Note: the PDK is modified. The flow below ran on ASAP7 with modified .lib files, in which the cells' delays, pin capacitances and power were randomly rescaled. The results are therefore not those of the original ASAP7. The other PDK files (.lef, .gds, wire RC) are unchanged.

### config.mk
export PLATFORM = asap7
export DESIGN_NAME = framebuffer_arbiter_flat
export DESIGN_NICKNAME = d
export VERILOG_FILES = /design/src/rtl/framebuffer_arbiter_if.sv /design/src/rtl/framebuffer_arbiter.sv /design/src/flat_wrapper.sv
export SDC_FILE = /design/constraint.sdc
export NUM_CORES = 1
export LEC_CHECK = 0
export BC_NLDM_LIB_FILES = /design/modified/asap7sc7p5t_AO_RVT_FF_nldm_211120.lib /design/modified/asap7sc7p5t_INVBUF_RVT_FF_nldm_220122.lib /design/modified/asap7sc7p5t_OA_RVT_FF_nldm_211120.lib /design/modified/asap7sc7p5t_SIMPLE_RVT_FF_nldm_211120.lib /design/modified/asap7sc7p5t_SEQ_RVT_FF_nldm_220123.lib
export BUFFER_PORTS_ARGS = -buffer_cell BUFx2_ASAP7_75t_R
export CORE_ASPECT_RATIO = 1.25
export CORE_MARGIN = 2.5
export CORE_UTILIZATION = 47
export CORNER = BC
export CTS_CLUSTER_DIAMETER = 20
export DETAILED_ROUTE_END_ITERATION = 10
export GPL_TIMING_DRIVEN = 0
export PLACE_DENSITY = 0.83
export SYNTH_ARGS = -nofsm -noshare
export SYNTH_HDL_FRONTEND = slang
export SYNTH_SLANG_ARGS = --single-unit
### constraint.sdc
# times in ps, capacitances in fF
create_clock -name clk_in -period 180 [get_ports clk_in]
set_clock_uncertainty 10 [all_clocks]
set_input_delay 18 -clock clk_in [delete_from_list [all_inputs] [get_ports clk_in]]
set_output_delay 18 -clock clk_in [all_outputs]
set_load 2 [all_outputs]
### src/rtl/framebuffer_arbiter_if.sv
// Bus bundle between the framebuffer arbiter and its environment:
// scan read side, host write side, swap control and the pixel RAM port.
interface framebuffer_arbiter_if #(
    parameter int ADDR_WIDTH = 10,
    parameter int DATA_WIDTH = 36
);
    logic                  scan_req;
    logic [ADDR_WIDTH-1:0] scan_addr;
    logic [DATA_WIDTH-1:0] scan_rdata;
    logic                  scan_rvalid;
    logic                  frame_sync;
    logic                  wr_valid;
    logic                  wr_ready;
    logic [ADDR_WIDTH-1:0] wr_addr;
    logic [DATA_WIDTH-1:0] wr_data;
    logic                  swap_req;
    logic                  swap_pending;
    logic                  swap_done;
    logic                  display_bank;
    logic [ADDR_WIDTH:0]   ram_addr;
    logic [DATA_WIDTH-1:0] ram_wdata;
    logic                  ram_we;
    logic [DATA_WIDTH-1:0] ram_rdata;

    // Environment side: scan engine, host loader and the RAM itself
    modport master (
        output scan_req, scan_addr, frame_sync, wr_valid, wr_addr, wr_data,
               swap_req, ram_rdata,
        input  scan_rdata, scan_rvalid, wr_ready, swap_pending, swap_done,
               display_bank, ram_addr, ram_wdata, ram_we
    );

    // Arbiter side
    modport slave (
        input  scan_req, scan_addr, frame_sync, wr_valid, wr_addr, wr_data,
               swap_req, ram_rdata,
        output scan_rdata, scan_rvalid, wr_ready, swap_pending, swap_done,
               display_bank, ram_addr, ram_wdata, ram_we
    );
endinterface

### src/rtl/framebuffer_arbiter.sv
// Double-buffered framebuffer arbiter: scan reads the front bank with
// absolute priority, host writes go through a 2-entry FIFO into the back
// bank, and bank swaps only happen at a frame boundary with the FIFO empty.
module framebuffer_arbiter #(
    parameter int ADDR_WIDTH = 10,
    parameter int DATA_WIDTH = 36
) (
    input  logic                 clk_in,
    input  logic                 reset,
    framebuffer_arbiter_if.slave bus
);
    logic [ADDR_WIDTH-1:0] fifo_addr [2];
    logic [DATA_WIDTH-1:0] fifo_data [2];
    logic                  head;
    logic                  tail;
    logic [1:0]            count;

    logic display_bank_q;
    logic swap_pending_q;
    logic swap_done_q;
    logic scan_rvalid_q;

    logic wr_ready_c;
    logic push;
    logic pop;
    logic swap_exec;

    // Handshake, drain and swap decisions; wr_ready depends on state only
    always_comb begin
        wr_ready_c = (count < 2'd2) && !swap_pending_q;
        push       = bus.wr_valid && wr_ready_c;
        pop        = !bus.scan_req && (count != 2'd0);
        swap_exec  = bus.frame_sync && swap_pending_q && (count == 2'd0);
    end

    // FIFO payload storage; only the pointers need a reset value
    always_ff @(posedge clk_in) begin
        if (push) begin
            fifo_addr[tail] <= bus.wr_addr;
            fifo_data[tail] <= bus.wr_data;
        end
    end

    // FIFO pointers and occupancy
    always_ff @(posedge clk_in or negedge reset) begin
        if (!reset) begin
            head  <= 1'b0;
            tail  <= 1'b0;
            count <= 2'd0;
        end else begin
            if (push) tail <= ~tail;
            if (pop)  head <= ~head;
            case ({push, pop})
                2'b10:   count <= count + 2'd1;
                2'b01:   count <= count - 2'd1;
                default: count <= count;
            endcase
        end
    end

    // Bank select, swap bookkeeping and read-valid pipeline
    always_ff @(posedge clk_in or negedge reset) begin
        if (!reset) begin
            display_bank_q <= 1'b0;
            swap_pending_q <= 1'b0;
            swap_done_q    <= 1'b0;
            scan_rvalid_q  <= 1'b0;
        end else begin
            scan_rvalid_q <= bus.scan_req;
            swap_done_q   <= swap_exec;
            if (swap_exec) begin
                display_bank_q <= ~display_bank_q;
                swap_pending_q <= 1'b0;
            end else if (bus.swap_req) begin
                swap_pending_q <= 1'b1;
            end
        end
    end

    // RAM port mux: scan read first, then FIFO head drain, else idle
    always_comb begin
        bus.ram_addr  = '0;
        bus.ram_wdata = '0;
        bus.ram_we    = 1'b0;
        if (bus.scan_req) begin
            bus.ram_addr = {display_bank_q, bus.scan_addr};
        end else if (count != 2'd0) begin
            bus.ram_addr  = {~display_bank_q, fifo_addr[head]};
            bus.ram_wdata = fifo_data[head];
            bus.ram_we    = 1'b1;
        end
    end

    assign bus.wr_ready     = wr_ready_c;
    assign bus.scan_rdata   = bus.ram_rdata;
    assign bus.scan_rvalid  = scan_rvalid_q;
    assign bus.swap_pending = swap_pending_q;
    assign bus.swap_done    = swap_done_q;
    assign bus.display_bank = display_bank_q;
endmodule

### src/flat_wrapper.sv
// flat-port wrapper written by rule: the top's interface ports become plain ports
module framebuffer_arbiter_flat 
#(
    parameter int ADDR_WIDTH = 10,
    parameter int DATA_WIDTH = 36
)
  (clk_in, reset, bus_scan_req, bus_scan_addr, bus_frame_sync, bus_wr_valid, bus_wr_addr, bus_wr_data, bus_swap_req, bus_ram_rdata, bus_scan_rdata, bus_scan_rvalid, bus_wr_ready, bus_swap_pending, bus_swap_done, bus_display_bank, bus_ram_addr, bus_ram_wdata, bus_ram_we);
  framebuffer_arbiter_if #(.ADDR_WIDTH(ADDR_WIDTH), .DATA_WIDTH(DATA_WIDTH)) bus_i ();
  input  logic clk_in;
  input  logic reset;
  input wire logic [$bits(bus_i.scan_req)-1:0] bus_scan_req;
  input wire logic [$bits(bus_i.scan_addr)-1:0] bus_scan_addr;
  input wire logic [$bits(bus_i.frame_sync)-1:0] bus_frame_sync;
  input wire logic [$bits(bus_i.wr_valid)-1:0] bus_wr_valid;
  input wire logic [$bits(bus_i.wr_addr)-1:0] bus_wr_addr;
  input wire logic [$bits(bus_i.wr_data)-1:0] bus_wr_data;
  input wire logic [$bits(bus_i.swap_req)-1:0] bus_swap_req;
  input wire logic [$bits(bus_i.ram_rdata)-1:0] bus_ram_rdata;
  output wire logic [$bits(bus_i.scan_rdata)-1:0] bus_scan_rdata;
  output wire logic [$bits(bus_i.scan_rvalid)-1:0] bus_scan_rvalid;
  output wire logic [$bits(bus_i.wr_ready)-1:0] bus_wr_ready;
  output wire logic [$bits(bus_i.swap_pending)-1:0] bus_swap_pending;
  output wire logic [$bits(bus_i.swap_done)-1:0] bus_swap_done;
  output wire logic [$bits(bus_i.display_bank)-1:0] bus_display_bank;
  output wire logic [$bits(bus_i.ram_addr)-1:0] bus_ram_addr;
  output wire logic [$bits(bus_i.ram_wdata)-1:0] bus_ram_wdata;
  output wire logic [$bits(bus_i.ram_we)-1:0] bus_ram_we;
  assign bus_i.scan_req = bus_scan_req;
  assign bus_i.scan_addr = bus_scan_addr;
  assign bus_i.frame_sync = bus_frame_sync;
  assign bus_i.wr_valid = bus_wr_valid;
  assign bus_i.wr_addr = bus_wr_addr;
  assign bus_i.wr_data = bus_wr_data;
  assign bus_i.swap_req = bus_swap_req;
  assign bus_i.ram_rdata = bus_ram_rdata;
  assign bus_scan_rdata = bus_i.scan_rdata;
  assign bus_scan_rvalid = bus_i.scan_rvalid;
  assign bus_wr_ready = bus_i.wr_ready;
  assign bus_swap_pending = bus_i.swap_pending;
  assign bus_swap_done = bus_i.swap_done;
  assign bus_display_bank = bus_i.display_bank;
  assign bus_ram_addr = bus_i.ram_addr;
  assign bus_ram_wdata = bus_i.ram_wdata;
  assign bus_ram_we = bus_i.ram_we;
  framebuffer_arbiter #(.ADDR_WIDTH(ADDR_WIDTH), .DATA_WIDTH(DATA_WIDTH)) u_core (.clk_in(clk_in), .reset(reset), .bus(bus_i));
endmodule
### asap7_excerpts/config.mk
# Excerpt of asap7/config.mk
# The design's config.mk overrides what is set with ?=.
export DONT_USE_CELLS          = *x1p*_ASAP7* *xp*_ASAP7*
export DONT_USE_CELLS          += SDF* ICG*
export IO_PLACER_H             ?= M4
export IO_PLACER_V             ?= M5
export MIN_ROUTING_LAYER       ?= M2
export MIN_CLK_ROUTING_LAYER   ?= M4
export MAX_ROUTING_LAYER       ?= M7
### asap7_excerpts/tech.lef
# Excerpt of asap7/lef/asap7_tech_1x_201209.lef
LAYER M1
  TYPE ROUTING ;
  DIRECTION VERTICAL ;
  PITCH 0.036 ;
  WIDTH 0.018 ;
END M1
LAYER M2
  TYPE ROUTING ;
  DIRECTION HORIZONTAL ;
  WIDTH 0.018 ;
  PITCH 0.045 0.036 ;
END M2
LAYER M3
  TYPE ROUTING ;
  DIRECTION VERTICAL ;
  PITCH 0.036 ;
  WIDTH 0.018 ;
END M3
LAYER M4
  TYPE ROUTING ;
  DIRECTION HORIZONTAL ;
  PITCH 0.048 ;
  WIDTH 0.024 ;
END M4
LAYER M5
  TYPE ROUTING ;
  DIRECTION VERTICAL ;
  PITCH 0.048 ;
  WIDTH 0.024 ;
END M5
LAYER M6
  TYPE ROUTING ;
  DIRECTION HORIZONTAL ;
  PITCH 0.064 ;
  WIDTH 0.032 ;
END M6
LAYER M7
  TYPE ROUTING ;
  DIRECTION VERTICAL ;
  PITCH 0.064 ;
  WIDTH 0.032 ;
  TYPE ROUTING ;
  DIRECTION VERTICAL ;
END M7
# Excerpt of asap7/lef/asap7sc7p5t_28_R_1x_220121a.lef
SITE asap7sc7p5t
  CLASS CORE ;
  SIZE 0.054 BY 0.270 ;
END asap7sc7p5t
### asap7_excerpts/setRC.tcl
# Excerpt of asap7/setRC.tcl
# kohm/um and fF/um, for estimates until the routed wires are extracted.
set_layer_rc -layer M2 -resistance 4.62311E-02 -capacitance 1.84542E-01
set_layer_rc -layer M3 -resistance 3.63251E-02 -capacitance 1.53955E-01
set_layer_rc -layer M4 -resistance 2.03083E-02 -capacitance 1.89434E-01
set_layer_rc -layer M5 -resistance 1.93005E-02 -capacitance 1.71593E-01
set_layer_rc -layer M6 -resistance 1.18619E-02 -capacitance 1.76146E-01
set_layer_rc -layer M7 -resistance 1.25311E-02 -capacitance 1.47030E-01
set_wire_rc -signal -resistance 3.23151E-02 -capacitance 1.73323E-01
set_wire_rc -clock -resistance 5.13971E-02 -capacitance 1.44549E-01
### asap7_excerpts/modified/cells.lib
/* modified .lib: these are not the original PDK's values */
/* Excerpt of the modified library that the flow read. Cells: for some kinds of gate, the type with
   the most total area after synthesis of run 1. Some cells of the worst setup path after synthesis
   of run 1 are included. Some of that path's arcs have their delay table, with only the index
   points near the path's slews and loads. Further tables are examples, with their first few index
   points only. Units and nominal conditions, the same in each file, are given once. Everything else
   is left out. */
/* /design/modified/asap7sc7p5t_AO_RVT_FF_nldm_211120.lib (modified) */
library (asap7sc7p5t_AO_RVT_FF_nldm_211120) {
  delay_model : table_lookup;
  capacitive_load_unit (1,ff);
  leakage_power_unit : "1pW";
  time_unit : "1ps";
  voltage_unit : "1V";
  input_threshold_pct_fall : 50;
  input_threshold_pct_rise : 50;
  nom_voltage : 0.77;
  output_threshold_pct_fall : 50;
  output_threshold_pct_rise : 50;
  slew_lower_threshold_pct_fall : 10;
  slew_lower_threshold_pct_rise : 10;
  slew_upper_threshold_pct_fall : 90;
  slew_upper_threshold_pct_rise : 90;
  lu_table_template (delay_template_7x7_x1) {
    variable_1 : input_net_transition;
    variable_2 : total_output_net_capacitance;
  }
  cell (AO21x1_ASAP7_75t_R) {
    area : 0.08748;
    leakage_power () {
      value : 51.6695;
    }
    pin (Y) {
      direction : output;
      function : "(A1 * A2) + (B)";
      max_capacitance : 46.08;
      timing () {
        related_pin : "A2";
        timing_sense : positive_unate;
        timing_type : combinational;
        cell_rise (delay_template_7x7_x1) {
          index_1 ("10, 20");
          index_2 ("0.72, 1.44");
          values ( \
            "10.8807, 12.6718", \
            "12.5952, 14.4302" \
          );
        }
      }
    }
    pin (A1) {
      direction : input;
      capacitance : 0.527007;
      rise_capacitance : 0.527007;
      fall_capacitance : 0.519857;
    }
    pin (A2) {
      direction : input;
      capacitance : 0.539047;
      rise_capacitance : 0.539047;
      fall_capacitance : 0.538901;
    }
    pin (B) {
      direction : input;
      capacitance : 0.539294;
      rise_capacitance : 0.532795;
      fall_capacitance : 0.539294;
    }
  }
}
/* /design/modified/asap7sc7p5t_INVBUF_RVT_FF_nldm_220122.lib (modified) */
library (asap7sc7p5t_INVBUF_RVT_FF_nldm_211120) {
  lu_table_template (delay_template_7x7_x1) {
    variable_1 : input_net_transition;
    variable_2 : total_output_net_capacitance;
  }
  power_lut_template (power_template_7x7_x1) {
    variable_1 : input_transition_time;
    variable_2 : total_output_net_capacitance;
  }
  cell (BUFx12f_ASAP7_75t_R) {
    area : 0.26244;
    pin (Y) {
      direction : output;
      function : "A";
      max_capacitance : 368.64;
      timing () {
        related_pin : "A";
        timing_sense : positive_unate;
        timing_type : combinational;
        cell_rise (delay_template_7x7_x1) {
          index_1 ("20, 40");
          index_2 ("11.52, 23.04");
          values ( \
            "20.6563, 24.4304", \
            "24.6826, 28.5203" \
          );
        }
      }
    }
    pin (A) {
      direction : input;
      capacitance : 2.65379;
      rise_capacitance : 2.65379;
      fall_capacitance : 2.64885;
    }
  }
  cell (BUFx2_ASAP7_75t_R) {
    area : 0.0729;
    leakage_power () {
      value : 54.7965;
    }
    pin (Y) {
      direction : output;
      function : "A";
      max_capacitance : 92.16;
      internal_power () {
        related_pin : "A";
        rise_power (power_template_7x7_x1) {
          index_1 ("5, 10");
          index_2 ("1.44, 2.88, 5.76");
          values ( \
            "0.358238, 0.374587, 0.391938", \
            "0.347515, 0.36175, 0.378269" \
          );
        }
      }
    }
    pin (A) {
      direction : input;
      capacitance : 0.588583;
      rise_capacitance : 0.588583;
      fall_capacitance : 0.58824;
    }
  }
  cell (BUFx3_ASAP7_75t_R) {
    area : 0.08748;
    pin (Y) {
      direction : output;
      function : "A";
      max_capacitance : 92.16;
      timing () {
        related_pin : "A";
        timing_sense : positive_unate;
        timing_type : combinational;
        cell_rise (delay_template_7x7_x1) {
          index_1 ("10, 20, 40");
          index_2 ("2.88, 5.76");
          values ( \
            "17.2898, 20.6673", \
            "20.4691, 23.8614", \
            "24.7203, 28.1508" \
          );
        }
      }
    }
    pin (A) {
      direction : input;
      capacitance : 0.707383;
      rise_capacitance : 0.707233;
      fall_capacitance : 0.707383;
    }
  }
  cell (INVx1_ASAP7_75t_R) {
    area : 0.04374;
    leakage_power () {
      value : 34.8993;
    }
    pin (Y) {
      direction : output;
      function : "!A";
      max_capacitance : 46.08;
      timing () {
        related_pin : "A";
        timing_sense : negative_unate;
        timing_type : combinational;
        cell_rise (delay_template_7x7_x1) {
          index_1 ("5, 10");
          index_2 ("0.72, 1.44, 2.88");
          values ( \
            "3.65512, 5.04493, 7.76641", \
            "4.69528, 6.22841, 8.93762" \
          );
        }
      }
    }
    pin (A) {
      direction : input;
      capacitance : 0.74525;
      rise_capacitance : 0.745209;
      fall_capacitance : 0.74525;
    }
  }
}
/* /design/modified/asap7sc7p5t_OA_RVT_FF_nldm_211120.lib (modified) */
library (asap7sc7p5t_OA_RVT_FF_nldm_211120) {
  lu_table_template (delay_template_7x7_x1) {
    variable_1 : input_net_transition;
    variable_2 : total_output_net_capacitance;
  }
  power_lut_template (power_template_7x7_x1) {
    variable_1 : input_transition_time;
    variable_2 : total_output_net_capacitance;
  }
  cell (OA211x2_ASAP7_75t_R) {
    area : 0.11664;
    leakage_power () {
      value : 60.4285;
    }
    pin (Y) {
      direction : output;
      function : "(A1 * B * C) + (A2 * B * C)";
      max_capacitance : 92.16;
      timing () {
        related_pin : "A1";
        timing_sense : positive_unate;
        timing_type : combinational;
        cell_rise (delay_template_7x7_x1) {
          index_1 ("5, 10, 20");
          index_2 ("1.44, 2.88");
          values ( \
            "23.4244, 26.9146", \
            "25.1422, 28.5167", \
            "28.4496, 31.906" \
          );
        }
      }
      internal_power () {
        related_pin : "C";
        when : "(!A1 * A2 * B)";
        rise_power (power_template_7x7_x1) {
          index_1 ("5, 10");
          index_2 ("1.44, 2.88");
          values ( \
            "0.399087, 0.40952", \
            "0.395386, 0.405466" \
          );
        }
      }
    }
    pin (A1) {
      direction : input;
      capacitance : 0.432933;
      rise_capacitance : 0.429311;
      fall_capacitance : 0.432933;
    }
    pin (A2) {
      direction : input;
      capacitance : 0.456335;
      rise_capacitance : 0.456054;
      fall_capacitance : 0.456335;
    }
    pin (B) {
      direction : input;
      capacitance : 0.349614;
      rise_capacitance : 0.349614;
      fall_capacitance : 0.344233;
    }
    pin (C) {
      direction : input;
      capacitance : 0.357809;
      rise_capacitance : 0.357809;
      fall_capacitance : 0.351314;
    }
  }
}
/* /design/modified/asap7sc7p5t_SIMPLE_RVT_FF_nldm_211120.lib (modified) */
library (asap7sc7p5t_SIMPLE_RVT_FF_nldm_250407) {
  lu_table_template (delay_template_7x7) {
    variable_1 : input_net_transition;
    variable_2 : total_output_net_capacitance;
  }
  cell (AND2x2_ASAP7_75t_R) {
    area : 0.08748;
    cell_leakage_power : 77.6811;
    leakage_power () {
      value : 77.6811;
    }
    pin (Y) {
      direction : output;
      function : "(A * B)";
      max_capacitance : 92.16;
    }
    pin (A) {
      direction : input;
      capacitance : 0.678632;
      rise_capacitance : 0.678632;
      fall_capacitance : 0.665083;
    }
    pin (B) {
      direction : input;
      capacitance : 0.692413;
      rise_capacitance : 0.691367;
      fall_capacitance : 0.692413;
    }
  }
  cell (AND4x2_ASAP7_75t_R) {
    area : 0.11664;
    pin (Y) {
      direction : output;
      function : "(A * B * C * D)";
      max_capacitance : 92.16;
      timing () {
        related_pin : "C";
        timing_sense : positive_unate;
        timing_type : combinational;
        cell_rise (delay_template_7x7) {
          index_1 ("40, 80, 160");
          index_2 ("1.44, 2.88, 5.76");
          values ( \
            "36.9383, 40.9424, 47.3924", \
            "41.9045, 45.9666, 52.4699", \
            "49.525, 53.7444, 60.4745" \
          );
        }
      }
    }
    pin (A) {
      direction : input;
      capacitance : 0.788218;
      rise_capacitance : 0.786922;
      fall_capacitance : 0.788218;
    }
    pin (B) {
      direction : input;
      capacitance : 0.73637;
      rise_capacitance : 0.73637;
      fall_capacitance : 0.723259;
    }
    pin (C) {
      direction : input;
      capacitance : 0.73364;
      rise_capacitance : 0.73364;
      fall_capacitance : 0.720104;
    }
    pin (D) {
      direction : input;
      capacitance : 0.754918;
      rise_capacitance : 0.754918;
      fall_capacitance : 0.740245;
    }
  }
  cell (NAND2x1_ASAP7_75t_R) {
    area : 0.08748;
    cell_leakage_power : 42.3532;
    leakage_power () {
      value : 42.3532;
    }
    pin (Y) {
      direction : output;
      function : "(!A) + (!B)";
      max_capacitance : 46.08;
      timing () {
        related_pin : "A";
        timing_sense : negative_unate;
        timing_type : combinational;
        cell_rise (delay_template_7x7) {
          index_1 ("5, 10, 20");
          index_2 ("0.72, 1.44, 2.88");
          values ( \
            "6.97945, 8.78148, 12.2844", \
            "8.45458, 10.2674, 13.7941", \
            "11.0649, 13.2218, 16.8876" \
          );
        }
      }
    }
    pin (A) {
      direction : input;
      capacitance : 1.11135;
      rise_capacitance : 1.11135;
      fall_capacitance : 1.07667;
    }
    pin (B) {
      direction : input;
      capacitance : 1.11297;
      rise_capacitance : 1.11131;
      fall_capacitance : 1.11297;
    }
  }
  cell (NOR2x1_ASAP7_75t_R) {
    area : 0.08748;
    cell_leakage_power : 54.5888;
    leakage_power () {
      value : 54.5888;
    }
    pin (Y) {
      direction : output;
      function : "(!A * !B)";
      max_capacitance : 46.08;
      timing () {
        related_pin : "A";
        timing_sense : negative_unate;
        timing_type : combinational;
        cell_rise (delay_template_7x7) {
          index_1 ("5, 10");
          index_2 ("0.72, 1.44, 2.88");
          values ( \
            "5.01103, 6.40619, 9.13493", \
            "5.91112, 7.35081, 10.0932" \
          );
        }
      }
    }
    pin (A) {
      direction : input;
      capacitance : 1.24196;
      rise_capacitance : 1.20013;
      fall_capacitance : 1.24196;
    }
    pin (B) {
      direction : input;
      capacitance : 1.25878;
      rise_capacitance : 1.25878;
      fall_capacitance : 1.25654;
    }
  }
  cell (OR3x1_ASAP7_75t_R) {
    area : 0.08748;
    cell_leakage_power : 44.4121;
    leakage_power () {
      value : 44.4121;
    }
    pin (Y) {
      direction : output;
      function : "(A) + (B) + (C)";
      max_capacitance : 46.08;
      timing () {
        related_pin : "A";
        timing_sense : positive_unate;
        timing_type : combinational;
        cell_rise (delay_template_7x7) {
          index_1 ("5, 10, 20");
          index_2 ("0.72, 1.44");
          values ( \
            "10.2851, 12.4281", \
            "11.734, 13.8797", \
            "13.713, 15.8896" \
          );
        }
      }
    }
    pin (A) {
      direction : input;
      capacitance : 0.607936;
      rise_capacitance : 0.607936;
      fall_capacitance : 0.606794;
    }
    pin (B) {
      direction : input;
      capacitance : 0.570264;
      rise_capacitance : 0.559358;
      fall_capacitance : 0.570264;
    }
    pin (C) {
      direction : input;
      capacitance : 0.601029;
      rise_capacitance : 0.588842;
      fall_capacitance : 0.601029;
    }
  }
  cell (TIEHIx1_ASAP7_75t_R) {
    area : 0.04374;
    cell_leakage_power : 0.596744;
    leakage_power () {
      value : 0.596744;
    }
    pin (H) {
      direction : output;
      function : "1";
    }
  }
  cell (XNOR2x2_ASAP7_75t_R) {
    area : 0.16038;
    cell_leakage_power : 126.579;
    leakage_power () {
      value : 126.579;
    }
    pin (Y) {
      direction : output;
      function : "(A * B) + (!A * !B)";
      max_capacitance : 92.16;
      timing () {
        related_pin : "A";
        timing_sense : non_unate;
        timing_type : combinational;
        cell_rise (delay_template_7x7) {
          index_1 ("5, 10");
          index_2 ("1.44, 2.88, 5.76");
          values ( \
            "21.7721, 24.1528, 28.4272", \
            "22.9852, 25.3717, 29.6417" \
          );
        }
      }
    }
    pin (A) {
      direction : input;
      capacitance : 1.22293;
      rise_capacitance : 1.21569;
      fall_capacitance : 1.22293;
    }
    pin (B) {
      direction : input;
      capacitance : 1.1462;
      rise_capacitance : 1.1462;
      fall_capacitance : 1.03759;
    }
  }
}
/* /design/modified/asap7sc7p5t_SEQ_RVT_FF_nldm_220123.lib (modified) */
library (asap7sc7p5t_SEQ_RVT_FF_nldm_220123) {
  lu_table_template (delay_template_7x7) {
    variable_1 : input_net_transition;
    variable_2 : total_output_net_capacitance;
  }
  power_lut_template (passive_power_template_7x1) {
    variable_1 : input_transition_time;
  }
  cell (DFFASRHQNx1_ASAP7_75t_R) {
    area : 0.37908;
    pin (QN) {
      direction : output;
      function : "IQN";
      max_capacitance : 46.08;
      timing () {
        related_pin : "CLK";
        timing_sense : non_unate;
        timing_type : rising_edge;
        cell_rise (delay_template_7x7) {
          index_1 ("5, 10");
          index_2 ("5.76, 11.52");
          values ( \
            "71.0989, 92.0069", \
            "73.0369, 93.9919" \
          );
        }
      }
    }
    pin (CLK) {
      direction : input;
      capacitance : 0.422648;
      rise_capacitance : 0.422648;
      fall_capacitance : 0.422485;
    }
    pin (D) {
      direction : input;
      capacitance : 0.52368;
      rise_capacitance : 0.52368;
      fall_capacitance : 0.521229;
    }
    pin (RESETN) {
      direction : input;
      capacitance : 0.674444;
      rise_capacitance : 0.674444;
      fall_capacitance : 0.672255;
    }
    pin (SETN) {
      direction : input;
      capacitance : 0.978146;
      rise_capacitance : 0.976172;
      fall_capacitance : 0.978146;
    }
    ff (IQN,IQNN) {
      clear : "!SETN";
      clocked_on : "CLK";
      next_state : "!D";
      preset : "!RESETN";
    }
  }
  cell (DFFHQNx1_ASAP7_75t_R) {
    area : 0.2916;
    leakage_power () {
      value : 84.3909;
    }
    pin (QN) {
      direction : output;
      function : "IQN";
      max_capacitance : 46.08;
    }
    pin (CLK) {
      direction : input;
      capacitance : 0.438488;
      rise_capacitance : 0.434657;
      fall_capacitance : 0.438488;
      internal_power () {
        when : "(!D * !QN)";
        fall_power (passive_power_template_7x1) {
          index_1 ("5, 10, 20");
          values ( \
            "1.32849, 1.31776, 1.30822" \
          );
        }
      }
    }
    pin (D) {
      direction : input;
      capacitance : 0.521934;
      rise_capacitance : 0.521934;
      fall_capacitance : 0.520175;
    }
    ff (IQN,IQNN) {
      clocked_on : "CLK";
      next_state : "!D";
    }
  }
}
# results with the modified .lib
After elaboration in Yosys (flattened, before gate mapping). Memories as Yosys holds them, arrays and structs flattened. Index checks and enable logic that the tools add are counted.

Flip-flop bits (word level): 8. Latch bits: 0. RAM bits: 92. ROM bits: 0. Bits of input ports: 98. Word-level logic and storage cells: 39. Memories: 2.

Memories: u_core.fifo_data (depth 2, width 36, rd ports 1, clocked after memory_dff 0, write ports 1, RTL line framebuffer_arbiter.sv:13) `logic [DATA_WIDTH-1:0] fifo_data [2];`; u_core.fifo_addr (depth 2, width 10, rd ports 1, clocked after memory_dff 0, write ports 1, RTL line framebuffer_arbiter.sv:12) `logic [ADDR_WIDTH-1:0] fifo_addr [2];`.

Add/subtract/negate cells: 2. $mul: 0. Divide/modulo/power cells: 0. Magnitude comparators: 1. Equal/unequal tests: 2. Shift-type cells: 0. Mux-type cells: 11. Bitwise operators: 3. Reduce and logical (&&, ||, !) cells: 11.

Operator list (count): 2-to-1 mux 36 bit (2); 2-to-1 mux 11 bit (2); 2-to-1 mux 1 bit (6); nonzero test 2 bit (3); logical AND 1 bit (5); one-hot mux 2 bit (2 select lines) (1); inverter 1 bit (3); adder 2 x 1 -> 2 bit (second input constant) (1); equality test 2 x 1 -> 1 bit (second input constant) (1); equality test 2 bit (second input constant) (1); zero test 1 bit (2); zero test 2 bit (1); < comparator 2 bit (second input constant) (1); subtractor 2 x 1 -> 2 bit (second input constant) (1).

Logic depth before layout (Yosys ltp). Gate-level depths: netlist of run 1.

Word-level depth: 5. Gate-level depth with buffers: 6. Gate-level depth less buffers: 3.

Worst setup path after synthesis of run 1. No wires, ideal clock.

Kind: reg2reg. Start: register u_core.swap_pending_q, in the netlist u_core.bus.swap_pending. End: memory u_core.fifo_addr[0][0]. Setup time: 19.0 ps. Data arrival time: 170.5 ps. Required time: 151.0 ps. Slack: -19.5 ps. Stages on the path, launching flop included: 5. Buffers on the path: 2. Path through: DFFASRHQNx1 > AND4x2 > BUFx12f > BUFx3 > AO21x1.

Longest elaborated chain between the ends: 5.

RTL lines: start: declaration (RTL line framebuffer_arbiter.sv:19) `logic swap_pending_q;`; start signal: assignment (RTL line framebuffer_arbiter.sv:65) `swap_pending_q <= 1'b0;`; start signal: assignment (RTL line framebuffer_arbiter.sv:73) `swap_pending_q <= 1'b0;`; start signal: assignment (RTL line framebuffer_arbiter.sv:75) `swap_pending_q <= 1'b1;`; zero test 1 bit (RTL line framebuffer_arbiter.sv:30) `wr_ready_c = (count < 2'd2) && !swap_pending_q;`; logical AND 1 bit (RTL line framebuffer_arbiter.sv:30); logical AND 1 bit (RTL line framebuffer_arbiter.sv:31) `push = bus.wr_valid && wr_ready_c;`; 2-to-1 mux 1 bit (RTL line framebuffer_arbiter.sv:38) `if (push) begin`; 2-to-1 mux 1 bit (not written as such) (RTL line framebuffer_arbiter.sv:39) `fifo_addr[tail] <= bus.wr_addr;`; end: declaration (RTL line framebuffer_arbiter.sv:12).

No other way between the ends.

Worst setup path after layout of run 1.
Start: register u_core.count[0]. End: output bus_ram_addr[3].

Longest elaborated chain between the ends: 3.

RTL lines: start: declaration (RTL line framebuffer_arbiter.sv:16) `logic [1:0] count;`; start signal: assignment (RTL line framebuffer_arbiter.sv:54) `2'b10: count <= count + 2'd1;`; start signal: assignment (RTL line framebuffer_arbiter.sv:55) `2'b01: count <= count - 2'd1;`; start signal: assignment (RTL line framebuffer_arbiter.sv:56) `default: count <= count;`; nonzero test 2 bit (RTL line framebuffer_arbiter.sv:87) `end else if (count != 2'd0) begin`; 2-to-1 mux 11 bit (RTL line framebuffer_arbiter.sv:87); 2-to-1 mux 11 bit (RTL line framebuffer_arbiter.sv:85) `if (bus.scan_req) begin`; end: declaration (RTL line flat_wrapper.sv:25) `output wire logic [$bits(bus_i.ram_addr)-1:0] bus_ram_addr;`.

No other way between the ends.

The excerpt's cells in the synthesized netlist of run 1.
Cells by type: DFFHQNx1 (count 92, area 26.827 µm²); BUFx2 (count 93, area 6.780 µm²); OA211x2 (count 47, area 5.482 µm²); AO21x1 (count 57, area 4.986 µm²); NAND2x1 (count 47, area 4.112 µm²); NOR2x1 (count 46, area 4.024 µm²); OR3x1 (count 46, area 4.024 µm²); DFFASRHQNx1 (count 8, area 3.033 µm²); INVx1 (count 55, area 2.406 µm²); BUFx12f (count 5, area 1.312 µm²); BUFx3 (count 14, area 1.225 µm²); XNOR2x2 (count 2, area 0.321 µm²); AND2x2 (count 2, area 0.175 µm²); AND4x2 (count 1, area 0.117 µm²); TIEHIx1 (count 1, area 0.044 µm²); other types (9) (count 58, area 6.459 µm²); total (count 574, area 71.325 µm²).

Worst setup path after synthesis of run 1, arc by arc. No wires, ideal clock.

Kind: reg2reg. Launch clock arrival: 0.0 ps.

Arc by arc: DFFASRHQNx1 (timing arc CLK to QN, edges rise to rise, input slew 0.0 ps, fanout 5, load 6.12 fF, cell delay 70.4 ps); AND4x2 (timing arc C to Y, edges rise to rise, input slew 58.2 ps, fanout 2, load 3.24 fF, cell delay 44.0 ps); BUFx12f (timing arc A to Y, edges rise to rise, input slew 22.0 ps, fanout 10, load 15.96 fF, cell delay 22.5 ps); BUFx3 (timing arc A to Y, edges rise to rise, input slew 15.6 ps, fanout 10, load 5.39 fF, cell delay 22.0 ps); AO21x1 (timing arc A2 to Y, edges rise to rise, input slew 16.5 ps, fanout 1, load 0.52 fF, cell delay 11.5 ps).

Data arrival time: 170.5 ps. Required time: 151.0 ps. Slack: -19.5 ps.

# results with the modified .lib
==> PnR_summary.wiki, run 1 <==
{| class="wikitable"
! Metric !! Value
|-
| Run status || finished with violations
|-
| Violated checks || negative setup slack
|-
| Hold Path Sink || u_core.fifo_data[0][22]
|-
| Die X || roughly 16 um
|-
| Fillers || around 650
|-
| FF-to-FF End || u_core.fifo_addr[1][6]
|-
| R2R Path Start || u_core.count[1]
|-
| Distinct cell type count of the synthesized netlist || 24
|-
| Data required time of the critical path || 152 ps
|-
| Vertical die dimension || around 19 um
|-
| Post-layout worst setup margin || -91.85 ps
|-
| Global route total overflow || 0
|-
| Hold slack || approximately 0.43 ps
|-
| Worst-path cell chain || AOI21x1 > BUFx6f > BUFx6f > OA211x2 > AO21x1 > BUFx3
|-
| Biggest fanout along the worst timing path || 5
|-
| Final critical-path required period || 271.8 ps
|-
| Share of final-layout standard cells stronger than drive strength 1 || 63.39%
|-
| Syn Std Cell Area || a little over 70 sq um
|-
| Antenna violation net count after detailed routing || 0
|-
| Max Buffers Root-to-Sink || 2
|-
| Clock Latency Late Sink || about 57 ps
|-
| Worst slew pin tran || between 50 and 60 ps
|-
| Reg2Reg Setup Slack || -40 ps
|-
| Most Frequent Cell on Critical Path || BUFx6f_ASAP7_75t_R
|-
| IR Drop Worst-Case VDD || 31,040 uV
|-
| TritonCTS clock tree || built
|-
| Register bit total from synthesis || 100
|-
| Final HPWL DP || about 1.5 mm
|-
| First-pass iteration count of the detailed router || 4
|-
| Per-instance average area after synthesis || between 0.1 and 0.15 sq um
|-
| Number of cells in the design after placement || 831
|-
| Critical path capture point type || output pin
|-
| Max Fclk || roughly 3700 MHz
|-
| Ys flop type || DFFHQNx1_ASAP7_75t_R
|-
| Warnings from Yosys || 1
|-
| Root Buffer || BUFx4_ASAP7_75t_R
|-
| Async set-or-reset flop fraction in the synthesized netlist || 8.000%
|-
| Layout overhead on the synthesized area || 54.42%
|-
| TritonCTS Buffers || 9
|-
| IO Port Bufs || 150
|-
| Crit Path Category || reg -> out
|-
| Crit-path slowest cell || DFFASRHQNx1_ASAP7_75t_R
|-
| Crit share post-route || 151.0%
|-
| Setup repair after global routing missed its margin || yes
|-
| Final hold vios || 0
|-
| First-pass GRT wire length || between 3 and 4 mm
|-
| Aggregate routed wire length || roughly 2.3 mm
|-
| Ports || approximately 190
|-
| Starting DRT DRC Count || ~130
|-
| Standard-cell row count || 50
|-
| Starting density of the core || 48.20%
|-
| Lkg Pwr || between 40 and 50 nW
|-
| Diode count || 0
|-
| Clock Pin Slew Worst Setup and Hold Paths || about 23 ps
|-
| Finished Core Util || approximately three quarters
|-
| DRC || 0
|-
| Most frequently used cell type in the post-synthesis netlist || BUFx2_ASAP7_75t_R
|-
| Pin count of the biggest net entering global routing || 16
|-
| Number of pins with negative max-slew slack in the final report || 0
|-
| Path category of the worst min-delay check || in -> reg
|-
| Instance count along the most critical hold path || 5
|-
| Slowest Stage Delay on Critical Path || approximately 65 ps
|-
| Max-cap check violation count || 0
|-
| H-tree lvl count || 3
|-
| Depth of the worst register-to-register path || 7
|-
| Top cell types by occurrence after synthesis || 93 x BUFx2_ASAP7_75t_R, 92 x DFFHQNx1_ASAP7_75t_R, 57 x AO21x1_ASAP7_75t_R, 55 x INVx1_ASAP7_75t_R
|-
| Via total after detailed routing || between 6,000 and 7,000
|-
| Share of Yosys cell area claimed by the top area cell type || between 30 and 40%
|-
| Area of the die || between 300 and 400 sq um
|-
| Final weighted congestion in routability-driven placement || approximately 0.54
|-
| Via density per instance || between 6 and 7
|-
| Headroom to the max-slew limit || about 82%
|-
| Via count of the first global-routing pass || between 6,000 and 7,000
|-
| Final-report setup violation count || roughly 150
|-
| Aggregate global-route resource usage || between 8 and 9%
|-
| Post-synthesis sequential area ratio || 41.86%
|-
| Min-Delay Startpoint || bus_wr_data[22]
|-
| Synth area leaders || DFFHQNx1_ASAP7_75t_R 38%, BUFx2_ASAP7_75t_R 9.5%, OA211x2_ASAP7_75t_R 7.7%, AO21x1_ASAP7_75t_R 7.0%, OA21x2_ASAP7_75t_R 6.6%
|-
| Floorplan core area || 148.0 sq um
|-
| Number of nets in the layout || about 1,100
|-
| TritonCTS Sinks || 100
|-
| Synth area leader || DFFHQNx1_ASAP7_75t_R
|-
| Startpoint types || flip-flop
|-
| Per-cell routed wire length || 2.210 um
|-
| Worst Path Arrival || roughly 240 ps
|-
| Fin cells || roughly 1,100
|-
| Synthesized instance count || around 570
|-
| Power density cells || roughly 69,000 mW/mm^2
|}
==> flip-flops by register name, summed over array words and instances, names as in the netlist <==
signal                   flops
u_core.fifo_data            72
u_core.fifo_addr            20
u_core.count                 2
u_core.bus.display_bank      1
u_core.bus.scan_rvalid       1
u_core.bus.swap_done         1
u_core.bus.swap_pending      1
u_core.head                  1
u_core.tail                  1
==> stage by stage <==
| stage | TNS, ps | setup WS [ps] | instance area (sq um) | total power (W) |
|---|---|---|---|---|
| 2_1_floorplan | -1212 | -12.95 | 73.21 | 0.005754 |
| 3_3_place_gp | -3395 | -36.77 | 87.06 | 0.006231 |
| 3_5_place_dp | -3616 | -39.44 | 87.06 | 0.006280 |
| 4_1_cts | -12523 | -96.49 | 107.6 | 0.007372 |
| 5_1_grt | -8001 | -99.44 | 110.1 | 0.007739 |
| 6_report | -7247 | -91.85 | 110.1 | 0.007594 |
==> layer usage <==
metal	global-route usage, %	vias to the layer above	wire, um
M7	0	-	0
M6	0	0	0
M5	3.827	2	147
M4	4.305	127	288
M3	19.33	525	1186
M2	15.59	3368	711
M1	-	2557	-
==> critical path: cells and delay by family, from the launching register on <==
family	cells	cell delay, ps
AOI/OAI and AO/OA	3	62
buffers and inverters	3	57
DFF	1	65
==> report_power, final <==
group	switching [W]	total, W	leakage (nW)	internal (W)
sequential	0.000296	0.00324	8.27	0.00294
clock	0.000250	0.000598	0.895	0.000348
combinational	0.00118	0.00376	38.4	0.00258
total	0.00173	0.00759	47.6	0.00587
==> worst max path at each step <==
stage / cells after the start / from / end
after floorplan: 4 / u_core.bus.swap_pending / u_core.fifo_addr[0][0]
after CTS: 7 / u_core.count[1] / bus_ram_addr[3]
after detailed placement: 7 / u_core.count[1] / bus_ram_addr[9]
after global placement: 7 / u_core.count[1] / bus_ram_addr[9]
final: 6 / u_core.count[0] / bus_ram_addr[3]
after global routing: 6 / u_core.head / bus_ram_wdata[7]
==> layout by cell type (no fill, tap or decap) <==
cell type	count
INVx2_ASAP7_75t_R	1
NOR2x1_ASAP7_75t_R	34
BUFx4_ASAP7_75t_R	9
TIEHIx1_ASAP7_75t_R	8
INVx1_ASAP7_75t_R	53
OAI21x1_ASAP7_75t_R	2
OA21x2_ASAP7_75t_R	46
AND4x2_ASAP7_75t_R	2
XNOR2x2_ASAP7_75t_R	2
BUFx4f_ASAP7_75t_R	4
NOR2x2_ASAP7_75t_R	14
BUFx2_ASAP7_75t_R	350
DFFASRHQNx1_ASAP7_75t_R	8
INVx3_ASAP7_75t_R	2
BUFx12f_ASAP7_75t_R	19
NAND2x1_ASAP7_75t_R	47
BUFx3_ASAP7_75t_R	53
AO21x1_ASAP7_75t_R	57
AOI21x1_ASAP7_75t_R	2
BUFx6f_ASAP7_75t_R	52
XOR2x2_ASAP7_75t_R	2
OR3x1_ASAP7_75t_R	46
OA211x2_ASAP7_75t_R	47
NAND3x2_ASAP7_75t_R	1
DFFHQNx1_ASAP7_75t_R	92
AND2x4_ASAP7_75t_R	2
AO221x1_ASAP7_75t_R	1
==> area by class of cell <==
type / count / area, sq um / area share, %
Buffer: 107 / 11.24 / 10.21
Clock buffer: 14 / 1.648 / 1.496
Clock inverter: 1 / 0.07290 / 0.06619
Inverter: 55 / 2.449 / 2.224
Multi-Input combinational cell: 305 / 30.38 / 27.59
Sequential cell: 100 / 29.86 / 27.11
Tap cell: 100 / 2.916 / 2.648
Tie cell: 8 / 0.3499 / 0.3177
Timing Repair Buffer: 366 / 31.22 / 28.34
==> logic make-up after synthesis <==
logic type	after synthesis	share of synthesized area (%)
buf+inv	169	16.84
compound gates	155	22.12
xor+xnor	4	0.8994
flops	100	41.86
simple gates	145	18.21
other cells	1	0.06132
==> timing repair <==
| item | in CTS | in global routing |
|---|---|---|
| gates cloned | 18 | 0 |
| setup buffers | 19 | 7 |
| setup endpoints to repair | 146 | 150 |
| gates resized for setup | 93 | 64 |
| hold buffers | 171 | 8 |
| hold endpoints to repair | 106 | 8 |
| pin swaps | 7 | 39 |
Note: power is estimated with default switching activity, not from simulation.
==> inputs of run 2 (changes only) <==
==> constraint.sdc (replaced) <==
# times in ps, capacitances in fF
create_clock -name clk_in -period 180 [get_ports clk_in]
set_clock_uncertainty 10 [all_clocks]
set_input_delay 36 -clock clk_in [delete_from_list [all_inputs] [get_ports clk_in]]
set_output_delay 36 -clock clk_in [all_outputs]
set_load 2 [all_outputs]
# results with the modified .lib
==> run 2 against run 1 <==
The flow still finishes with violations (negative setup slack). Sequential power is essentially flat. Critical path type unchanged. First-iteration DRC count grew 26%. Design area shrank 4.2%. Combinational power is essentially flat. Setup slack lost 14 ps. Register-to-register slack is essentially flat.
==> PnR_summary.wiki, run 2 (synthesis gave the netlist of run 1 again) <==
{| class="wikitable"
! Metric !! Value
|-
| Root Buffer || BUFx4_ASAP7_75t_R
|-
| Final total negative setup slack || -8138 ps (-890.5 ps)
|-
| Registers with the highest flip-flop counts || u_core.fifo_data: 72 flops, u_core.fifo_addr: 20 flops, u_core.count: 2 flops
|-
| Antenna violation net count after detailed routing || 0 (unchanged)
|-
| Area of the die || 300.7 sq um (unchanged)
|-
| TritonCTS Buffers || 9 (unchanged)
|-
| TritonCTS Sinks || 100 (unchanged)
|-
| Biggest fanout along the worst timing path || 10 (+5)
|-
| Ports || 187 (unchanged)
|-
| Clock Latency Late Sink || 56 ps (about the same)
|-
| DRC || 0 (unchanged)
|-
| Via density per instance || 6.369 (+2.2%)
|-
| Power density cells || 72,850 mW/mm^2 (+5.6%)
|-
| TritonCTS clock tree || built
|-
| Clock Pin Slew Worst Setup and Hold Paths || 22 ps (about the same)
|-
| Post-layout worst setup margin || -106.0 ps (-14.17 ps)
|-
| Internal Power || 0.005994 W (+2.2%)
|-
| Slowest Stage Delay on Critical Path || 61 ps (-4 ps)
|-
| Pin count of the biggest net entering global routing || 16 (unchanged)
|-
| Reg with most FFs || u_core.fifo_data
|-
| Aggregate global-route resource usage || 8.227% (-0.64 points)
|-
| Crit share post-route || 158.9% (+7.9 points)
|-
| Layout overhead on the synthesized area || 47.88%
|-
| Fillers || 699 (+7.9%)
|-
| Final-report setup violation count || 147 (unchanged)
|-
| Via count of the first global-routing pass || 6,091 (-6.3%)
|-
| Via total after detailed routing || 6,267 (-4.7%)
|-
| Diode count || 0 (unchanged)
|-
| Starting density of the core || 48.20% (unchanged)
|-
| Violated checks || negative setup slack
|-
| Max Buffers Root-to-Sink || 2 (unchanged)
|-
| Number of nets in the layout || 977 (-7.0%)
|-
| Data required time of the critical path || 134 ps (-18 ps)
|-
| IR Drop Worst-Case VDD || 29,040 uV (-6.5%)
|-
| Most Frequent Cell on Critical Path || BUFx3_ASAP7_75t_R
|-
| Crit Path Category || reg -> out
|-
| Starting DRT DRC Count || 163 (+26%)
|-
| Worst Path Arrival || 240 ps (-4 ps)
|-
| H-tree lvl count || 3 (unchanged)
|-
| Floorplan core area || 148.0 sq um (unchanged)
|-
| Final HPWL DP || 1.561 mm (+0.78%)
|-
| Max Fclk || 3496 MHz (-5.0%)
|-
| Hold slack || 2.712 ps (+2.281 ps)
|-
| Max reg flops || 72 (unchanged)
|-
| Power spent charging and discharging nets || 0.001689 W (-2.3%)
|-
| Crit-path slowest cell || DFFASRHQNx1_ASAP7_75t_R
|-
| Startpoint types || flip-flop
|-
| Die X || 16.02 um (unchanged)
|-
| Path category of the worst min-delay check || in -> reg
|-
| Setup repair after global routing missed its margin || yes
|-
| IO Port Bufs || 150 (unchanged)
|-
| First-pass iteration count of the detailed router || 4 (unchanged)
|-
| Share of power burned in registers || 42.0% (-0.6 points)
|-
| Standard-cell row count || 50 (unchanged)
|-
| Worst slew pin tran || 48.74 ps (-7.628 ps)
|-
| Number of pins with negative max-slew slack in the final report || 0 (unchanged)
|-
| Most frequent cells in the layout || 247 x BUFx2_ASAP7_75t_R, 92 x DFFHQNx1_ASAP7_75t_R, 73 x BUFx3_ASAP7_75t_R
|-
| Lkg Pwr || 45.96 nW (-3.4%)
|-
| Portion of total power attributed to combinational logic || 49.0% (-0.5 points)
|-
| Final weighted congestion in routability-driven placement || 0.5598 (+3.2%)
|-
| Critical path capture point type || output pin
|-
| Global route total overflow || 0 (unchanged)
|-
| Share of final-layout standard cells stronger than drive strength 1 || 59.39% (-4.0 points)
|-
| Final hold vios || 0 (unchanged)
|-
| Clock network power share || 9.1% (+1.2 points)
|-
| Most common cell after layout, fill and taps aside || BUFx2_ASAP7_75t_R
|-
| Switching share of power || 21.98% (-0.77 points)
|-
| Max-cap check violation count || 0 (unchanged)
|-
| Worst-path cell chain || BUFx3 > BUFx6f > BUFx3 > NAND2x1 > OA211x2 > BUFx3
|-
| Aggregate routed wire length || 2.189 mm (-6.2%)
|-
| Final critical-path required period || 286.0 ps (+14.17 ps)
|-
| Headroom to the max-slew limit || 84.77% (+2.4 points)
|-
| Run status || finished with violations
|-
| Vertical die dimension || 18.77 um (unchanged)
|-
| Per-cell routed wire length || 2.225 um (+0.65%)
|-
| First-pass GRT wire length || 3.181 mm (-6.9%)
|}
run 2: cell count changes in the layout (fill, tap and decap cells not counted), sizes merged:
cell	before	now
BUF	487	415
run 2: final cells by class:
class | count | area (sq um) | share of cell area [%]
flip-flops and latches | 100 | 29.86 | 28.31
tie cells | 8 | 0.3499 | 0.3318
repair buffers | 292 | 26.26 | 24.90
clock buffers | 15 | 1.997 | 1.894
well taps | 100 | 2.916 | 2.765
inverters | 55 | 2.406 | 2.281
plain buffers | 108 | 11.69 | 11.09
multi-input cells | 305 | 29.92 | 28.37
clock inverters | 1 | 0.07290 | 0.06912
run 2: worst paths after layout:
kind | slack, ps | cells after the start | endpoint | startpoint
hold reg to reg | 42 | 2 | u_core.fifo_data[0][26] | u_core.fifo_data[0][26]
max in group asynchronous | 129 | 5 | u_core.head | reset
hold / removal | 3 | 4 | u_core.count[1] | bus_scan_req
min in group asynchronous | 14 | 5 | u_core.bus.scan_rvalid | reset
setup / recovery | -106 | 6 | bus_ram_wdata[23] | u_core.head
setup reg to reg | -40 | 7 | u_core.fifo_data[0][28] | u_core.bus.swap_pending
run 2: power groups by stage:
stage / Sequential, W / Combinational, W / Clock, W
2_1_floorplan: 0.00327 / 0.00255 / 0
3_3_place_gp: 0.00329 / 0.00301 / 0
3_5_place_dp: 0.00330 / 0.00305 / 0
4_1_cts: 0.00321 / 0.00337 / 0.000697
5_1_grt: 0.00325 / 0.00387 / 0.000720
6_report: 0.00322 / 0.00376 / 0.000697
run 2: repair_timing:
item,in CTS,in global routing
setup endpoints to repair,147,149
pin swaps,10,12
endpoints found under the hold margin,104,0
gates resized for setup,53,119
cloned,8,10
setup buffers,15,8
hold buffers,103,0
run 2: stage by stage:
step | cells | total power, W | utilization, % | setup WS [ps] | instance area [sq um]
detailed placement | 831 | 0.006348 | 59.37 | -54.88 | 87.86
floorplan | 581 | 0.005822 | - | -29.45 | 74.01
finish | 984 | 0.007683 | 71.27 | -106.0 | 105.5
CTS | 968 | 0.007277 | 67.78 | -113.5 | 100.3
global placement | 831 | 0.006297 | 59.37 | -53.12 | 87.86
global route | 984 | 0.007835 | 71.27 | -112.2 | 105.5
run 2: routing by layer:
metal	vias to the layer above	wire length [um]	track usage [%]
M4	113	258	4.228
M3	457	1089	17.64
M1	2412	-	-
M2	3283	701	14.50
M5	2	140	3.627
M6	0	0	0
M7	-	0	0
run 2: critical path: cells and delay by family, from the launching register on:
kind | cells | cell delay (ps)
AND/OR/NAND/NOR | 1 | 5
AO/OA/AOI/OAI | 1 | 34
flip-flops | 1 | 61
buffers and inverters | 4 | 80
==> inputs of run 3 (changes only) <==
--- a/config.mk
+++ b/config.mk
@@ -6,15 +6,15 @@
 export NUM_CORES = 1
 export LEC_CHECK = 0
 export BC_NLDM_LIB_FILES = /design/modified/asap7sc7p5t_AO_RVT_FF_nldm_211120.lib /design/modified/asap7sc7p5t_INVBUF_RVT_FF_nldm_220122.lib /design/modified/asap7sc7p5t_OA_RVT_FF_nldm_211120.lib /design/modified/asap7sc7p5t_SIMPLE_RVT_FF_nldm_211120.lib /design/modified/asap7sc7p5t_SEQ_RVT_FF_nldm_220123.lib
-export BUFFER_PORTS_ARGS = -buffer_cell BUFx2_ASAP7_75t_R
 export CORE_ASPECT_RATIO = 1.25
 export CORE_MARGIN = 2.5
-export CORE_UTILIZATION = 47
+export CORE_UTILIZATION = 55
 export CORNER = BC
 export CTS_CLUSTER_DIAMETER = 20
 export DETAILED_ROUTE_END_ITERATION = 10
+export DONT_BUFFER_PORTS = 1
 export GPL_TIMING_DRIVEN = 0
-export PLACE_DENSITY = 0.83
+export PLACE_DENSITY = 0.81
 export SYNTH_ARGS = -nofsm -noshare
 export SYNTH_HDL_FRONTEND = slang
 export SYNTH_SLANG_ARGS = --single-unit
# results with the modified .lib
==> run 3 against run 2 <==
The run still ends with negative setup slack unresolved. Die area is 10% lower. Setup slack better by 12 ps. Design area is 9.6% lower. Critical path type unchanged. Clock power is 20% lower.
==> PnR_summary.wiki, run 3 (synthesis gave the netlist of run 1 again) <==
{| class="wikitable"
! Metric !! Value
|-
| Worst-path cell chain || BUFx6f > BUFx12f > NAND2x1 > OA211x2 > BUFx3
|-
| Global route total overflow || 0 (unchanged)
|-
| Portion of total power attributed to combinational logic || 47.2% (-1.8 points)
|-
| Final HPWL DP || 1.437 mm (-7.9%)
|-
| Final weighted congestion in routability-driven placement || 0.5479 (-2.1%)
|-
| Biggest fanout along the worst timing path || 10 (unchanged)
|-
| Antenna violation net count after detailed routing || 0 (unchanged)
|-
| Number of cells in the design after placement || 673 (-19%)
|-
| Max-cap check violation count || 0 (unchanged)
|-
| First-pass iteration count of the detailed router || 4 (unchanged)
|-
| Aggregate global-route resource usage || 8.978% (+0.75 points)
|-
| Most frequent cells in the layout || 198 x BUFx2_ASAP7_75t_R, 92 x DFFHQNx1_ASAP7_75t_R, 54 x INVx1_ASAP7_75t_R
|-
| Standard-cell row count || 46 (-8.0%)
|-
| Crit share post-route || 152.2% (-6.7 points)
|-
| Fillers || 578 (-17%)
|-
| Reg2Reg Setup Slack || -32 ps (+8 ps)
|-
| Crit Path Category || reg -> out
|-
| Slowest Stage Delay on Critical Path || 61 ps (about the same)
|-
| Fin cells || 878 (-11%)
|-
| Die X || 15.19 um (-5.2%)
|-
| Setup repair after global routing missed its margin || yes
|-
| Starting density of the core || 56.87% (+8.7 points)
|-
| Floorplan core area || 125.4 sq um (-15%)
|-
| Worst path top cell family by delay || buffers and inverters
|-
| Clock Pin Slew Worst Setup and Hold Paths || 23 ps (+2 ps)
|-
| Vertical die dimension || 17.73 um (-5.6%)
|-
| Path category of the worst min-delay check || in -> reg
|-
| TritonCTS clock tree || built
|-
| Most common cell after layout, fill and taps aside || BUFx2_ASAP7_75t_R
|-
| IO Port Bufs || 0 (-100%)
|-
| Lkg Pwr || 40.05 nW (-13%)
|-
| Switching share of power || 22.74% (+0.76 points)
|-
| Internal Power || 0.005529 W (-7.8%)
|-
| Root Buffer || BUFx4_ASAP7_75t_R
|-
| Worst Path Arrival || 228 ps (-12 ps)
|-
| Registers with the highest flip-flop counts || u_core.fifo_data: 72 flops, u_core.fifo_addr: 20 flops, u_core.count: 2 flops
|-
| First-pass GRT wire length || 3.081 mm (-3.1%)
|-
| Via total after detailed routing || 6,022 (-3.9%)
|-
| Finished Core Util || 76.01% (+4.7 points)
|-
| Crit-path slowest cell || DFFASRHQNx1_ASAP7_75t_R
|-
| Power spent charging and discharging nets || 0.001628 W (-3.6%)
|-
| Via density per instance || 6.859 (+7.7%)
|-
| Via count of the first global-routing pass || 5,487 (-9.9%)
|-
| Pin count of the biggest net entering global routing || 15 (-1)
|-
| Number of nets in the layout || 881 (-9.8%)
|-
| H-tree lvl count || 3 (unchanged)
|-
| Number of buffer and inverter instances along the worst setup path || 3 (-1)
|-
| Run status || finished with violations
|-
| Per-cell routed wire length || 2.484 um (+12%)
|-
| Ports || 187 (unchanged)
|-
| TritonCTS Buffers || 9 (unchanged)
|-
| Layout overhead on the synthesized area || 33.65%
|-
| Final hold vios || 0 (unchanged)
|-
| Final total negative setup slack || -6518 ps (+1619 ps)
|-
| Startpoint types || flip-flop
|-
| Violated checks || negative setup slack
|-
| DRC || 0 (unchanged)
|-
| Headroom to the max-slew limit || 87.06% (+2.3 points)
|-
| Number of pins with negative max-slew slack in the final report || 0 (unchanged)
|-
| TritonCTS Sinks || 100 (unchanged)
|-
| Final-report setup violation count || 145 (-1.4%)
|-
| Critical path capture point type || output pin
|-
| Overall power of the completed layout || 0.007157 W (-6.8%)
|-
| Share of final-layout standard cells stronger than drive strength 1 || 54.58% (-4.8 points)
|-
| Diode count || 0 (unchanged)
|-
| Max Fclk || 3651 MHz (+4.4%)
|-
| Starting DRT DRC Count || 153 (-6.1%)
|-
| Aggregate routed wire length || 2.181 mm (-0.37%)
|-
| Final critical-path required period || 273.9 ps (-12.09 ps)
|-
| Clock network power share || 7.8% (-1.3 points)
|-
| Max reg flops || 72 (unchanged)
|-
| Data required time of the critical path || 134 ps (about the same)
|-
| Reg with most FFs || u_core.fifo_data
|-
| Area of the die || 269.2 sq um (-10%)
|-
| IR Drop Worst-Case VDD || 25,770 uV (-11%)
|-
| Max Buffers Root-to-Sink || 2 (unchanged)
|-
| Clock Latency Late Sink || 56 ps (about the same)
|-
| Share of power burned in registers || 44.9% (+2.9 points)
|-
| Post-Place Worst Slack || -39.76 ps (+15.12 ps)
|-
| Worst slew pin tran || 41.41 ps (-7.324 ps)
|-
| Post-layout worst setup margin || -93.93 ps (+12.09 ps)
|-
| Power density cells || 75,080 mW/mm^2 (+3.1%)
|}
## run 3: cell types whose count changed in the layout (fill, tap and decap cells not counted), sizes merged
cell	before	now
BUF	415	317
## run 3: area by class of cell
cell class | count | area (sq um) | share of cell area [%]
tie | 8 | 0.3499 | 0.3671
sequential | 100 | 29.86 | 31.32
clock buffer | 13 | 1.487 | 1.560
buffer | 111 | 12.17 | 12.77
clock inverter | 1 | 0.07290 | 0.07648
timing repair buffer | 193 | 16.39 | 17.19
tap | 92 | 2.683 | 2.814
inverter | 55 | 2.449 | 2.570
multi-input combinational | 305 | 29.86 | 31.32
## run 3: per-stage QoR
stage	hold WS [ps]	area, sq um
finish	3.194	95.32
global route	0.5981	95.32
CTS	-36.56	91.65
detailed placement	4.722	76.69
global placement	4.710	76.69
floorplan	4.533	74.01
## run 3: routing by layer
metal  wire, um  GRT usage [%]  share of wire (%)  vias to the layer above
M7            0              0                  0                        -
M6            0              0                  0                        0
M5          135          3.636                6.2                        0
M4          311          5.498                 14                      122
M3         1052          18.08                 48                      533
M2          681          16.60                 31                     3149
M1            -              -                  -                     2218
## run 3: final timing paths
kind / start / endpoint / depth (start not counted)
max reg2reg: u_core.count[1] / u_core.fifo_data[0][5] / 5
min reg2reg: u_core.fifo_data[0][3] / u_core.fifo_data[0][3] / 2
max: u_core.head / bus_ram_wdata[16] / 5
min: bus_scan_req / u_core.count[1] / 4
max in group asynchronous: reset / u_core.tail / 5
min in group asynchronous: reset / u_core.head / 5
## run 3: repair_timing
action,4_1_cts,5_1_grt
cloned,8,10
hold buffers,144,10
resized for setup,27,59
setup buffers,15,7
pin swaps,1,27
hold endpoints to repair,107,9
setup endpoints to repair,146,147
## run 3: tightest hold or removal path, stage by stage
cell and delay, ps:
BUFx2_ASAP7_75t_R 13, BUFx3_ASAP7_75t_R 20, OAI21x1_ASAP7_75t_R 12, OAI21x1_ASAP7_75t_R 6
## run 3: power by group through the flow
stage | Clock [W] | Combinational, W | Sequential, W
after global placement | 0 | 0.00274 | 0.00329
after floorplan | 0 | 0.00255 | 0.00327
after CTS | 0.000556 | 0.00311 | 0.00321
after detailed placement | 0 | 0.00276 | 0.00329
after global routing | 0.000580 | 0.00348 | 0.00324
final | 0.000560 | 0.00338 | 0.00322
